**config.mk**
```make
export PLATFORM = ihp-sg13g2
export DESIGN_NAME = sonar_ranger
export DESIGN_NICKNAME = d
export VERILOG_FILES = /design/src/rtl/sonar_pkg.sv /design/src/rtl/echo_sync.sv /design/src/rtl/sonar_ranger.sv
export SDC_FILE = /design/constraint.sdc
export NUM_CORES = 1
export LEC_CHECK = 0
export ABC_CLOCK_PERIOD_IN_PS = 3800
export BUFFER_PORTS_ARGS = -buffer_cell sg13g2_buf_2
export CORE_ASPECT_RATIO = 1.2
export CORE_UTILIZATION = 55
export CTS_BUF_LIST = sg13g2_buf_16
export DETAILED_ROUTE_END_ITERATION = 6
export GPL_TIMING_DRIVEN = 0
export PLACE_DENSITY = 0.85
export SYNTH_ARGS = -nofsm -noshare
export SYNTH_HDL_FRONTEND = slang
export SYNTH_SLANG_ARGS = --single-unit
```
**constraint.sdc**
```tcl
create_clock -name clk -period 3.8 [get_ports clk]
set_clock_uncertainty 0.2 [all_clocks]
set_input_delay 0.57 -clock clk [delete_from_list [all_inputs] [get_ports clk]]
set_output_delay 0.57 -clock clk [all_outputs]
set_load 0.02 [all_outputs]
```
**src/rtl/sonar_pkg.sv**
```systemverilog
// Shared types and zone codes for the multi-channel ultrasonic ranger.
// Pure declarations: no latency, no flow control.
package sonar_pkg;

   typedef enum logic [2:0] {
      S_IDLE,
      S_TRIG,
      S_WAIT_RISE,
      S_MEASURE,
      S_HOLDOFF
   } state_t;

   localparam logic [1:0] ZONE_NONE = 2'd0;
   localparam logic [1:0] ZONE_FAR  = 2'd1;
   localparam logic [1:0] ZONE_MID  = 2'd2;
   localparam logic [1:0] ZONE_NEAR = 2'd3;

   // A width equal to a threshold lands in the farther zone.
   function automatic logic [1:0] zone_code(input int unsigned width,
                                            input int unsigned near,
                                            input int unsigned mid,
                                            input int unsigned far);
      if (width < near)     return ZONE_NEAR;
      else if (width < mid) return ZONE_MID;
      else if (width < far) return ZONE_FAR;
      else                  return ZONE_NONE;
   endfunction

endpackage

```
**src/rtl/echo_sync.sv**
```systemverilog
// Two-flop synchroniser for one raw echo line.
// Latency 2 clk cycles; free-running, no backpressure.
module echo_sync (
   input  logic clk,
   input  logic rst_n,
   input  logic din,
   output logic dout
);

   logic meta;

   always_ff @(posedge clk or negedge rst_n) begin
      if (!rst_n) begin
         meta <= 1'b0;
         dout <= 1'b0;
      end else begin
         meta <= din;
         dout <= meta;
      end
   end

endmodule

```
**src/rtl/sonar_ranger.sv**
```systemverilog
// Round-robin ultrasonic ranger: trigger, time the echo, classify into zones.
// Result strobe one cycle after echo fall or timeout; en only gates the start of a ping.
module sonar_ranger
   import sonar_pkg::*;
#(
   parameter int N_CH        = 3,
   parameter int CNT_W       = 20,
   parameter int TRIG_CYC    = 500,
   parameter int TIMEOUT_CYC = 1000000,
   parameter int HOLDOFF_CYC = 500000,
   parameter int NEAR_CYC    = 20000,
   parameter int MID_CYC     = 45000,
   parameter int FAR_CYC     = 70000
) (
   input  logic                                   clk,
   input  logic                                   rst_n,
   input  logic                                   en,
   input  logic [N_CH-1:0]                        echo,
   output logic [N_CH-1:0]                        trig,
   output logic                                   dist_valid,
   output logic [((N_CH > 1) ? $clog2(N_CH) : 1)-1:0] dist_ch,
   output logic [CNT_W-1:0]                       dist_data,
   output logic                                   dist_timeout,
   output logic [2*N_CH-1:0]                      zone
);

   localparam int CH_W = (N_CH > 1) ? $clog2(N_CH) : 1;

   localparam logic [CNT_W-1:0] TRIG_LAST    = CNT_W'(TRIG_CYC - 1);
   localparam logic [CNT_W-1:0] TIMEOUT_LAST = CNT_W'(TIMEOUT_CYC - 1);
   localparam logic [CNT_W-1:0] TIMEOUT_MAX  = CNT_W'(TIMEOUT_CYC);
   localparam logic [CNT_W-1:0] HOLD_LAST    = CNT_W'(HOLDOFF_CYC - 1);
   localparam logic [CH_W-1:0]  CH_LAST      = CH_W'(N_CH - 1);

   state_t            state, state_nxt;
   logic [CNT_W-1:0]  cnt, cnt_nxt;
   logic [CH_W-1:0]   cur, cur_nxt;
   logic [N_CH-1:0]   echo_s;
   logic              echo_cur;
   logic              echo_prev;
   logic              res_fire;
   logic [CNT_W-1:0]  res_data;
   logic              res_timeout;

   for (genvar g = 0; g < N_CH; g++) begin : g_sync
      echo_sync u_sync (
         .clk  (clk),
         .rst_n(rst_n),
         .din  (echo[g]),
         .dout (echo_s[g])
      );
   end

   always_comb begin
      echo_cur = 1'b0;
      for (int k = 0; k < N_CH; k++) begin
         if (cur == CH_W'(k)) echo_cur = echo_s[k];
      end
   end

   // Decoded straight from the state flop so reset clears it without a clock edge.
   always_comb begin
      trig = '0;
      if (state == S_TRIG) begin
         for (int k = 0; k < N_CH; k++) begin
            if (cur == CH_W'(k)) trig[k] = 1'b1;
         end
      end
   end

   always_ff @(posedge clk or negedge rst_n) begin
      if (!rst_n) state <= S_IDLE;
      else        state <= state_nxt;
   end

   always_comb begin
      state_nxt   = state;
      cnt_nxt     = cnt;
      cur_nxt     = cur;
      res_fire    = 1'b0;
      res_data    = '0;
      res_timeout = 1'b0;
      case (state)
         S_IDLE: begin
            if (en) begin
               state_nxt = S_TRIG;
               cnt_nxt   = '0;
            end
         end
         S_TRIG: begin
            if (cnt == TRIG_LAST) begin
               state_nxt = S_WAIT_RISE;
               cnt_nxt   = '0;
            end else begin
               cnt_nxt = cnt + CNT_W'(1);
            end
         end
         S_WAIT_RISE: begin
            // echo_prev tracks the channel through TRIG, so a level already high is not an edge.
            if (echo_cur && !echo_prev) begin
               state_nxt = S_MEASURE;
               cnt_nxt   = CNT_W'(1);
            end else if (cnt == TIMEOUT_LAST) begin
               res_fire    = 1'b1;
               res_timeout = 1'b1;
               state_nxt   = S_HOLDOFF;
               cnt_nxt     = '0;
            end else begin
               cnt_nxt = cnt + CNT_W'(1);
            end
         end
         S_MEASURE: begin
            if (cnt == TIMEOUT_MAX) begin
               res_fire    = 1'b1;
               res_data    = cnt;
               res_timeout = 1'b1;
               state_nxt   = S_HOLDOFF;
               cnt_nxt     = '0;
            end else if (!echo_cur) begin
               res_fire  = 1'b1;
               res_data  = cnt;
               state_nxt = S_HOLDOFF;
               cnt_nxt   = '0;
            end else begin
               cnt_nxt = cnt + CNT_W'(1);
            end
         end
         S_HOLDOFF: begin
            if (cnt == HOLD_LAST) begin
               state_nxt = S_IDLE;
               cnt_nxt   = '0;
               cur_nxt   = (cur == CH_LAST) ? '0 : cur + CH_W'(1);
            end else begin
               cnt_nxt = cnt + CNT_W'(1);
            end
         end
         default: begin
            state_nxt = S_IDLE;
            cnt_nxt   = '0;
         end
      endcase
   end

   always_ff @(posedge clk or negedge rst_n) begin
      if (!rst_n) begin
         cnt          <= '0;
         cur          <= '0;
         echo_prev    <= 1'b0;
         dist_valid   <= 1'b0;
         dist_ch      <= '0;
         dist_data    <= '0;
         dist_timeout <= 1'b0;
         zone         <= '0;
      end else begin
         cnt        <= cnt_nxt;
         cur        <= cur_nxt;
         echo_prev  <= echo_cur;
         dist_valid <= res_fire;
         if (res_fire) begin
            dist_ch      <= cur;
            dist_data    <= res_data;
            dist_timeout <= res_timeout;
            for (int k = 0; k < N_CH; k++) begin
               if (cur == CH_W'(k)) begin
                  zone[2*k +: 2] <= res_timeout ? ZONE_NONE :
                     zone_code(32'(res_data), NEAR_CYC, MID_CYC, FAR_CYC);
               end
            end
         end
      end
   end

endmodule
```
# --- After elaboration in Yosys (flattened, before gate mapping) ---
# Cells that the tools add are included.
word_totals:
  register_bits: 62
  in_bits: 6
  output_inout_bits: 33
  mem_bits_rw: 0
  word_cells: 84
  latchBits: 0
  mem_bits_ro: 0
  memories: 0
classes:
  bitwise_logic: 0
  n_reduce_logical: 9
  muxes: 38
  eq_ne: 15
  div_mod_pow: 0
  shifts: 0
  addsub: 2
  magnitude_cmp: 3
  mul: 0
ops:
  columns: ["cell", "n"]
  rows:
  - ["2-to-1 mux 20 bit", 10]
  - ["case mux 20 bit (5 select lines)", 1]
  - ["== test 20 bit (second input constant)", 2]
  - ["2-to-1 mux 3 bit", 8]
  - ["adder 20 x 1 -> 20 bit (second input constant)", 1]
  - ["== test 20 x 19 -> 1 bit (second input constant)", 1]
  - ["== test 20 x 9 -> 1 bit (second input constant)", 1]
  - ["< comparator 20 x 15 -> 1 bit (second input constant)", 1]
  - ["< comparator 20 x 16 -> 1 bit (second input constant)", 1]
  - ["< comparator 20 x 17 -> 1 bit (second input constant)", 1]
  - ["case mux 3 bit (5 select lines)", 1]
  - ["2-to-1 mux 1 bit", 12]
  - ["2-to-1 mux 2 bit", 4]
  - ["AND reduction 2 bit", 4]
  - ["== test 3 x 2 -> 1 bit (second input constant)", 2]
  - ["inequality test 3 bit (second input constant)", 2]
  - ["AND reduction 5 bit", 1]
  - ["inequality test 2 bit (second input constant)", 2]
  - ["case mux 1 bit (2 select lines)", 2]
  - ["== test 3 x 1 -> 1 bit (second input constant)", 1]
  - ["== test 3 bit (second input constant)", 1]
  - ["logical NOT 3 bit", 1]
  - ["adder 2 x 1 -> 2 bit (second input constant)", 1]
  - ["== test 2 x 1 -> 1 bit (second input constant)", 1]
  - ["other kinds (5)", 5]

# --- Logic depth before layout (Yosys ltp) ---
# Gate-level depths: netlist of the first run.
depth:
  word_depth: 12
  ltp_mapped: 10
  mapped_depth_nobuf: 7

# --- By module ---
# From an unflattened synthesis of the first run, not the netlist that was laid out.
hier_totals:
  hier_cells: 354
  area_unflattened_um2: 5880.4
modules_own_cells:
  columns: ["module", "n_inst", "area_per_inst_um2", "cells_per_inst", "seq_area_each_um2"]
  rows:
  - ["sonar_ranger", 1, 5586.4, 348, 2743.4]
  - ["echo_sync", 3, 98.0, 2, 98.0]

# --- Worst setup path before layout of the first run ---
# Ideal clock, no wire load.
synth_timing:
  path_type: "input port to flip-flop"
  start: "input en"
  end: "register cnt[17]"
  t_arrival_ns: 1.494
  cell_stages: 7
  path_buffers: 1
  setup_time_ns: 0.121
  required_ns: 3.479
  path_slack_ns: 1.985
  cell_sequence: "or4_1 buf_1 nand3_1 nor4_2 nand4_1 xnor2_1 nor2_1"
synth_via:
  elab_chain_len: 1
synth_rtl:
  columns: ["item", "line", "source"]
  rows:
  - ["start: declaration", "sonar_ranger.sv:17", "input logic en,"]
  - ["inequality test 2 bit (no line)", null, null]
  - ["end signal: assignment", "sonar_ranger.sv:155", "cnt <= cnt_nxt;"]
  - ["end: declaration", "sonar_ranger.sv:36", "logic [CNT_W-1:0] cnt, cnt_nxt;"]
# No other way between the ends.
# A chain may end at the register's enable or synchronous reset.

# --- Worst setup path after layout of the first run ---
layout_timing:
  start: "register cnt[13]"
  end: "register dist_data[9]"
layout_via:
  elab_chain_len: 4
  word_cells_on_any_way: 8
  classes_between: "eq/ne (2); mux (6)"
layout_rtl:
  columns: ["item", "line", "source"]
  rows:
  - ["== test 20 bit", "sonar_ranger.sv:103", "end else if (cnt == TIMEOUT_LAST) begin"]
  - ["2-to-1 mux 1 bit", "sonar_ranger.sv:103", null]
  - ["2-to-1 mux 1 bit", "sonar_ranger.sv:100", "if (echo_cur && !echo_prev) begin"]
  - ["case mux 1 bit (2 select lines)", "sonar_ranger.sv:83", "case (state)"]
  - ["end signal: assignment", "sonar_ranger.sv:161", "dist_data <= res_data;"]
  - ["end: declaration", "sonar_ranger.sv:22", "output logic [CNT_W-1:0] dist_data,"]
# Several ways; a longest one is shown, not always the timed one.

==> results of run 1 <==
worst paths after layout:
kind	from	to	depth (start not counted)
worst max-delay path	cnt[13]$_DFFE_PN0P_	dist_data[9]$_DFFE_PN0P_	13
worst min register to register	dist_ch[0]$_DFFE_PN0P_	dist_ch[0]$_DFFE_PN0P_	2
max in group asynchronous	rst_n	dist_ch[0]$_DFFE_PN0P_	4
worst max register to register	cnt[13]$_DFFE_PN0P_	dist_data[9]$_DFFE_PN0P_	13
min in group asynchronous	rst_n	dist_valid$_DFF_PN0_	2
worst min-delay path	dist_ch[0]$_DFFE_PN0P_	dist_ch[0]$_DFFE_PN0P_	2
cell type report:
type / count / share of cell area
plain buffers: 17 / 0.0296
clock buffers: 17 / 0.107
clock inverters: 2 / 0.00150
inverters: 31 / 0.0241
multi-input cells: 242 / 0.339
flip-flops and latches: 62 / 0.420
repair buffers: 66 / 0.0795
synth_stat cells (6+ instances only):
cell type / count
a21oi_1: 10
a22oi_1: 16
and2_1: 11
buf_1: 6
buf_2: 7
dfrbpq_1: 62
inv_1: 30
nand2_1: 22
nand2_2: 7
nand2b_1: 7
nand3_1: 11
nand4_1: 8
nor2_1: 30
nor2b_1: 7
nor3_1: 17
nor4_1: 9
o21ai_1: 32
or2_1: 6
xnor2_1: 12
xor2_1: 6
flip-flops by register name (all words and copies together) (netlist names):
| register | cells |
|---|---|
| zone | 6 |
| dist_timeout | 1 |
| dist_valid | 1 |
| cur | 2 |
| cnt | 20 |
| g_sync.u_sync.meta | 3 |
| dist_ch | 2 |
| g_sync.u_sync.dout | 3 |
| state | 3 |
| dist_data | 20 |
| echo_prev | 1 |
kinds of logic after synthesis:
logic type / after synthesis / synth area share
AND/OR/NAND/NOR: 150 / 0.237
flip-flops: 62 / 0.517
XOR/XNOR: 18 / 0.0444
buffers and inverters: 48 / 0.0661
multiplexers: 5 / 0.0154
AO/OA/AOI/OAI: 69 / 0.120
worst register-to-register path, stage by stage (launching register included):
cell and delay [ns]:
dfrbpq_1 0.20, buf_8 0.09, buf_1 0.17, or2_1 0.12
buf_4 0.11, nor4_1 0.07, and2_1 0.11, a221oi_1 0.39
buf_8 0.18, buf_1 0.22, buf_16 0.14, buf_1 0.20
nand2_2 0.08, o21ai_1 0.04
through the flow:
| step | power, mW | setup WS [ns] |
|---|---|---|
| global placement | 1.31 | 1.67 |
| finish | 2.22 | 1.35 |
| floorplan | 1.21 | 1.99 |
| global route | 2.29 | 1.13 |
| detailed placement | 1.33 | 1.37 |
| CTS | 2.22 | 1.35 |
power groups by stage:
stage | registers (mW) | clock network, mW | logic, mW
after global placement | 1.00 | 0 | 0.310
after detailed placement | 1.00 | 0 | 0.332
after CTS | 0.996 | 0.886 | 0.339
final | 0.997 | 0.878 | 0.343
after global routing | 1.00 | 0.910 | 0.374
after floorplan | 1.01 | 0 | 0.206
placed cells by master (no fill, tap or decap):
| master | n |
|---|---|
| nor2b_1 | 7 |
| a21oi_2 | 1 |
| xnor2_1 | 12 |
| mux2_1 | 5 |
| nand2_2 | 7 |
| buf_16 | 18 |
| nor2_1 | 30 |
| nor4_2 | 2 |
| buf_4 | 1 |
| a21oi_1 | 10 |
| or4_1 | 3 |
| xor2_1 | 6 |
| and4_1 | 4 |
| dfrbpq_1 | 62 |
| o21ai_1 | 32 |
| buf_8 | 2 |
| dlygate4sd3_1 | 3 |
| nand3_1 | 11 |
| a22oi_1 | 16 |
| nor3_1 | 17 |
| a21o_1 | 5 |
| nand2b_1 | 7 |
| nand4_1 | 8 |
| nand3b_1 | 2 |
| or3_1 | 2 |
| buf_1 | 31 |
| and3_1 | 2 |
| nor4_1 | 9 |
| and2_1 | 11 |
| inv_1 | 32 |
| or2_1 | 6 |
| a221oi_1 | 5 |
| nand2_1 | 22 |
| buf_2 | 45 |
| inv_4 | 1 |
metal layers:
metal,GRT usage,vias to the layer above
Metal5,0,-
Metal4,0.00578,2
Metal3,0.132,160
Metal2,0.236,1355
Metal1,-,1440
==> metrics.md, run 1 <==
| Metric | Value |
|---|---|
| # setup viols final | `0` |
| Top cell type's share of synthesized area | `0.517` |
| GPL Wtd Cong | `0.496` |
| Initial DRC Count | `~240` |
| Dpl cells | `415` |
| Max-fanout violation count | `1` |
| Routed wl Metal3 | `~4.8 mm` |
| Die height | `148 um` |
| VDD IR max | `2.72 mV` |
| Starting Density | `0.570` |
| Crit path max-delay family | `buffers and inverters` |
| CTS tree | `built` |
| Ports | `39` |
| Final net count | `443` |
| Share of cells above drive strength 1 | `0.176` |
| Status | `complete, but fails checks` |
| Sequential power share | `0.449` |
| Routed Antenna Nets | `0` |
| Final WL | `12.0 mm` |
| Via Count | `just under 3000` |
| Max H-tree Level | `4` |
| WS Path Type | `reg2reg` |
| First-pass GRT wire length | `approximately 19 mm` |
| R2r setup slk | `1.35 ns` |
| Critical path's most frequent cell | `buf_1` |
| Tap cell count | `0` |
| CP Max Fanout | `8` |
| RSZ-0062 raised after global routing | `false` |
| Post-synthesis register bit count | `62` |
| Peak Freq | `about 410 MHz` |
| CTS sink cnt | `62` |
| PD cells | `307 nW/um^2` |
| Initial antenna violation count | `0` |
| Final hold vios | `0` |
| PortBufs | `38` |
| Post_cts resized | `0` |
| Drt pass-1 iters | `5` |
| Synth area leaders | `dfrbpq_1, o21ai_1, nor2_1, xnor2_1, a22oi_1` |
| Routed len/inst | `27.5 um` |
| Syn Nets | `358` |
| Metal2 wire length | `between 6 and 7 mm` |
| Clock power frac | `0.396` |
| Rel. slew slack | `0.829` |
| Post-Syn Area | `5880 sq um` |
| CP max stage delay | `0.39 ns` |
| Layout area overhead | `23.1%` |
| Vias in the first global route | `2922` |
| Area leader, netlist | `dfrbpq_1` |
| Switch Pwr | `483 uW` |
| All-Layer GR Usage | `0.0906` |
| Commonest register cell after synthesis | `dfrbpq_1` |
| Setup bufs post-CTS | `0` |
| Post-DP Area | `around 6400 sq um` |
| Synth warn | `1` |
| Startpoint Class | `flop` |
| Pleak | `251 nW` |
| Die area | `19200 sq um` |
| Diode count | `0` |
| Min Hold Slack | `0.0773 ns` |
| # rows | `29` |
| DR WL Metal4 | `865 um` |
| TritonCTS Buffers | `17` |
| Cell area after layout | `around 7200 sq um` |
| FF+latch area | `between 3000 and 4000 sq um` |
| Die width | `129 um` |
| DP Wirelength | `around 9.0 mm` |
| Violated checks | `max-fanout violations` |
| Worst-Skew Late Latency | `0.21 ns` |
| Core area | `10300 sq um` |
| Non-Filler Instances | `approximately 440` |
| Maximum clock path buffer count | `2` |
| Largest net degree at the start of global routing | `17` |
| Filler cells | `457` |
| Syn_area_per_cell | `about 17 sq um` |
| Yosys cell types | `34` |
| Critical Path End Type | `flop` |
| Synth Instances | `352` |
| Comb pwr share | `0.155` |
| Slew Limit Fails | `0` |
| CP Cell Sequence | `buf_8 > buf_1 > or2_1 > buf_4 > nor4_1 > and2_1 > a221oi_1 > buf_8 > buf_1 > buf_16 > buf_1 > nand2_2 > o21ai_1` |
| Worst min-delay path category | `reg2reg` |
| Required time of the critical path | `3.67 ns` |
| Worst-margin pin slew | `0.429 ns` |
| Part of the cycle the worst path needs | `0.645` |
| Top sig layer | `Metal5` |
| Sw Share | `0.218` |
| Setup tns final | `0 ns` |
| CTS root buf | `buf_16` |
| Hold_buf cts | `3` |
| CP arrival | `2.32 ns` |
| Final Critical Period | `between 2 and 2.5 ns` |
| Vias per inst | `a little under 7` |
| Clock-pin slew on the worst setup and hold paths | `0.02 ns` |
| Critical-path top delay cell | `a221oi_1` |
| Core Util, Final | `0.702` |
| Int Pwr | `between 1.5 and 2 mW` |
| Total gr overflow | `0` |
| # Max-Cap Violations | `0` |
| Multi-input logic area | `2450 sq um` |
| CP bufs+invs | `7` |
| Seq/Total Area, Yosys | `0.517` |
| DRC | `0` |
Power figures use the tool's default switching activity.
==> run 2, diff against run 1 <==
--- a/config.mk
+++ b/config.mk
@@ -5,10 +5,10 @@
 export SDC_FILE = /design/constraint.sdc
 export NUM_CORES = 1
 export LEC_CHECK = 0
-export ABC_CLOCK_PERIOD_IN_PS = 3800
+export ABC_CLOCK_PERIOD_IN_PS = 2150
 export BUFFER_PORTS_ARGS = -buffer_cell sg13g2_buf_2
 export CORE_ASPECT_RATIO = 1.2
-export CORE_UTILIZATION = 55
+export CORE_UTILIZATION = 53
 export CTS_BUF_LIST = sg13g2_buf_16
 export DETAILED_ROUTE_END_ITERATION = 6
 export GPL_TIMING_DRIVEN = 0
==> constraint.sdc (replaced) <==
create_clock -name clk -period 2.15 [get_ports clk]
set_clock_uncertainty 0.2 [all_clocks]
set_input_delay 0.3225 -clock clk [delete_from_list [all_inputs] [get_ports clk]]
set_output_delay 0.3225 -clock clk [all_outputs]
set_load 0.02 [all_outputs]
==> run 2 against run 1 <==
- utilization is 2.3 points lower
- sequential share of layout area is 0.63 points lower
- clock power rose by 77%
- the run ends with negative hold slack, max-fanout violations unresolved
- register-to-register slack lost 1.3 ns
- die area increased by 2.8%
- final cell count increased by 2.1%
- wire length increased by 4.0%
- sequential power is 77% higher
- total power grew 78%
==> metrics.md, run 2 (synthesized netlist as in run 1, its figures left out) <==
| Metric | Value |
|---|---|
| Die height | `150 um (+1.4%)` |
| Final hold vios | `1 (+1)` |
| Peak Freq | `487 MHz (+19%)` |
| VDD IR max | `4.84 mV (+78%)` |
| # setup viols final | `0 (unchanged)` |
| CTS tree | `built` |
| PortBufs | `38 (unchanged)` |
| Clock-pin slew on the worst setup and hold paths | `0.02 ns (about the same)` |
| Part of the cycle the worst path needs | `0.956 (+0.310)` |
| Starting Density | `0.543 (-0.0273)` |
| Multi-input logic area | `2460 sq um (+0.44%)` |
| Clock power frac | `0.394 (-0.002)` |
| Die width | `131 um (+1.4%)` |
| Maximum clock path buffer count | `2 (unchanged)` |
| Initial antenna violation count | `0 (unchanged)` |
| Worst-Skew Late Latency | `0.21 ns (about the same)` |
| Required time of the critical path | `2.03 ns (-1.64 ns)` |
| Commonest non-fill, non-tap cell in the layout | `dfrbpq_1` |
| Most frequent cells in the layout | `dfrbpq_1, buf_2, inv_1, buf_1, o21ai_1` |
| DP Wirelength | `8.93 mm (-0.23%)` |
| CP max stage delay | `0.23 ns (-0.16 ns)` |
| # Max-Cap Violations | `0 (unchanged)` |
| # rows | `30 (+3.4%)` |
| CTS root buf | `buf_16` |
| Ports | `39 (unchanged)` |
| Setup ws final | `0.0957 ns (-1.25 ns)` |
| Worst-margin pin slew | `0.403 ns (-0.0259 ns)` |
| GPL Wtd Cong | `0.491 (-1.0%)` |
| Int Pwr | `3.08 mW (+77%)` |
| Critical Path End Type | `flop` |
| DRC | `0 (unchanged)` |
| CP Max Fanout | `8 (unchanged)` |
| Violated checks | `negative hold slack, max-fanout violations` |
| Dpl cells | `415 (unchanged)` |
| Core Util, Final | `0.678 (-0.0234)` |
| Crit path max-delay family | `buffers and inverters` |
| Vias per inst | `6.79 (+0.40%)` |
| Via Count | `3030 (+2.5%)` |
| CP bufs+invs | `7 (unchanged)` |
| Layout area overhead | `25.0%` |
| Max-fanout violation count | `1 (unchanged)` |
| Pleak | `280 nW (+11%)` |
| Routed Antenna Nets | `0 (unchanged)` |
| FF+latch area | `3040 sq um (unchanged)` |
| Max H-tree Level | `4 (unchanged)` |
| Switch Pwr | `864 uW (+79%)` |
| TritonCTS Buffers | `17 (unchanged)` |
| Sequential power share | `0.447 (-0.002)` |
| Sw Share | `0.219 (+0.00146)` |
| Status | `complete, but fails checks` |
| Filler cells | `483 (+5.7%)` |
| Largest regs | `cnt x20, dist_data x20, zone x6` |
| All-Layer GR Usage | `0.0900 (-0.000574)` |
| CTS sink cnt | `62 (unchanged)` |
| PD cells | `537 nW/um^2 (+75%)` |
| Pre-CTS setup slack | `-0.223 ns (-1.59 ns)` |
| Non-Filler Instances | `446 (+2.1%)` |
| Share of cells above drive strength 1 | `0.188 (+0.0121)` |
| Total gr overflow | `0 (unchanged)` |
| Diode count | `0 (unchanged)` |
| Worst min-delay path category | `reg2reg` |
| Initial DRC Count | `211 (-13%)` |
| Tap cell count | `0 (unchanged)` |
| Core area | `10800 sq um (+5.0%)` |
| Startpoint Class | `flop` |
| Comb pwr share | `0.159 (+0.004)` |
| Final WL | `12.5 mm (+4.0%)` |
| Min Hold Slack | `-0.00579 ns (-0.0831 ns)` |
| Final net count | `452 (+2.0%)` |
| Slew Limit Fails | `0 (unchanged)` |
| Critical-path top delay cell | `or4_1` |
| Drt pass-1 iters | `4 (-1)` |
| Total power | `3.94 mW (+78%)` |
| Critical path's most frequent cell | `buf_2` |
| First-pass GRT wire length | `19.6 mm (+2.8%)` |
| Routed len/inst | `28.0 um (+1.9%)` |
| CP arrival | `1.94 ns (-0.38 ns)` |
| RSZ-0062 raised after global routing | `false` |
| Final Critical Period | `2.05 ns (-0.397 ns)` |
| Largest net degree at the start of global routing | `17 (unchanged)` |
| CP Cell Sequence | `buf_2 > buf_1 > or4_1 > nor4_1 > and2_1 > a221oi_1 > buf_2 > buf_8 > buf_2 > buf_16 > buf_2 > nand2_2 > o21ai_1` |
| Die area | `19700 sq um (+2.8%)` |
| WS Path Type | `reg2reg` |
| Vias in the first global route | `2988 (+2.3%)` |
| Rel. slew slack | `0.839 (+0.0103)` |
run 2: cell types whose count changed in the layout (fill, tap and decap cells not counted):
cell           before  now
dlygate4sd3_1       3    5
buf_1              31   32
buf_2              45   50
buf_4               1    2
nor4_2              2    3
nor4_1              9    8
run 2: what timing repair did:
action                                  4_1_cts  5_1_grt
gates resized for setup                       1        2
hold buffers                                  4        1
setup buffers                                 6        1
endpoints found under the setup margin        7       15
hold endpoints to repair                      4        1
pin swaps                                     2        0
run 2: power groups by stage:
| stage | clock (mW) | combinational [mW] | sequential [mW] |
|---|---|---|---|
| 2_1_floorplan | 0 | 0.364 | 1.78 |
| 3_3_place_gp | 0 | 0.551 | 1.77 |
| 3_5_place_dp | 0 | 0.590 | 1.77 |
| 4_1_cts | 1.56 | 0.607 | 1.76 |
| 5_1_grt | 1.61 | 0.686 | 1.77 |
| 6_report | 1.55 | 0.626 | 1.76 |
run 2: area by class of cell:
type	count	share of cell area
flip-flops and latches	62	0.413
multi-input cells	242	0.335
clock buffers	17	0.105
repair buffers	75	0.0919
plain buffers	17	0.0291
inverters	31	0.0237
clock inverters	2	0.00148
run 2: layer usage:
metal   track usage  vias up  routed length, um
Metal1            -     1453                  -
Metal2        0.248     1414               6440
Metal3        0.124      163               5080
Metal4      0.00796        0                976
Metal5            0        -                  0
run 2: final timing paths:
kind | from | end | slack (ns) | depth (start not counted)
worst max-delay path | cnt[7]$_DFFE_PN0P_ | dist_data[9]$_DFFE_PN0P_ | 0.1 | 13
worst min-delay path | g_sync[0].u_sync.meta$_DFF_PN0_ | g_sync[0].u_sync.dout$_DFF_PN0_ | -0.006 | 0
worst max register to register | cnt[7]$_DFFE_PN0P_ | dist_data[9]$_DFFE_PN0P_ | 0.1 | 13
worst min register to register | g_sync[0].u_sync.meta$_DFF_PN0_ | g_sync[0].u_sync.dout$_DFF_PN0_ | -0.006 | 0
max in group asynchronous | rst_n | cnt[5]$_DFFE_PN0P_ | 0.91 | 4
min in group asynchronous | rst_n | zone[3]$_DFFE_PN0P_ | 0.22 | 2
run 2: stage by stage:
stage / instance area [sq um] / setup TNS [ns]
5_1_grt: 7350 / 0
4_1_cts: 7300 / 0
2_1_floorplan: 5880 / 0
6_report: 7350 / 0
3_3_place_gp: 6220 / 0
3_5_place_dp: 6400 / -1.37
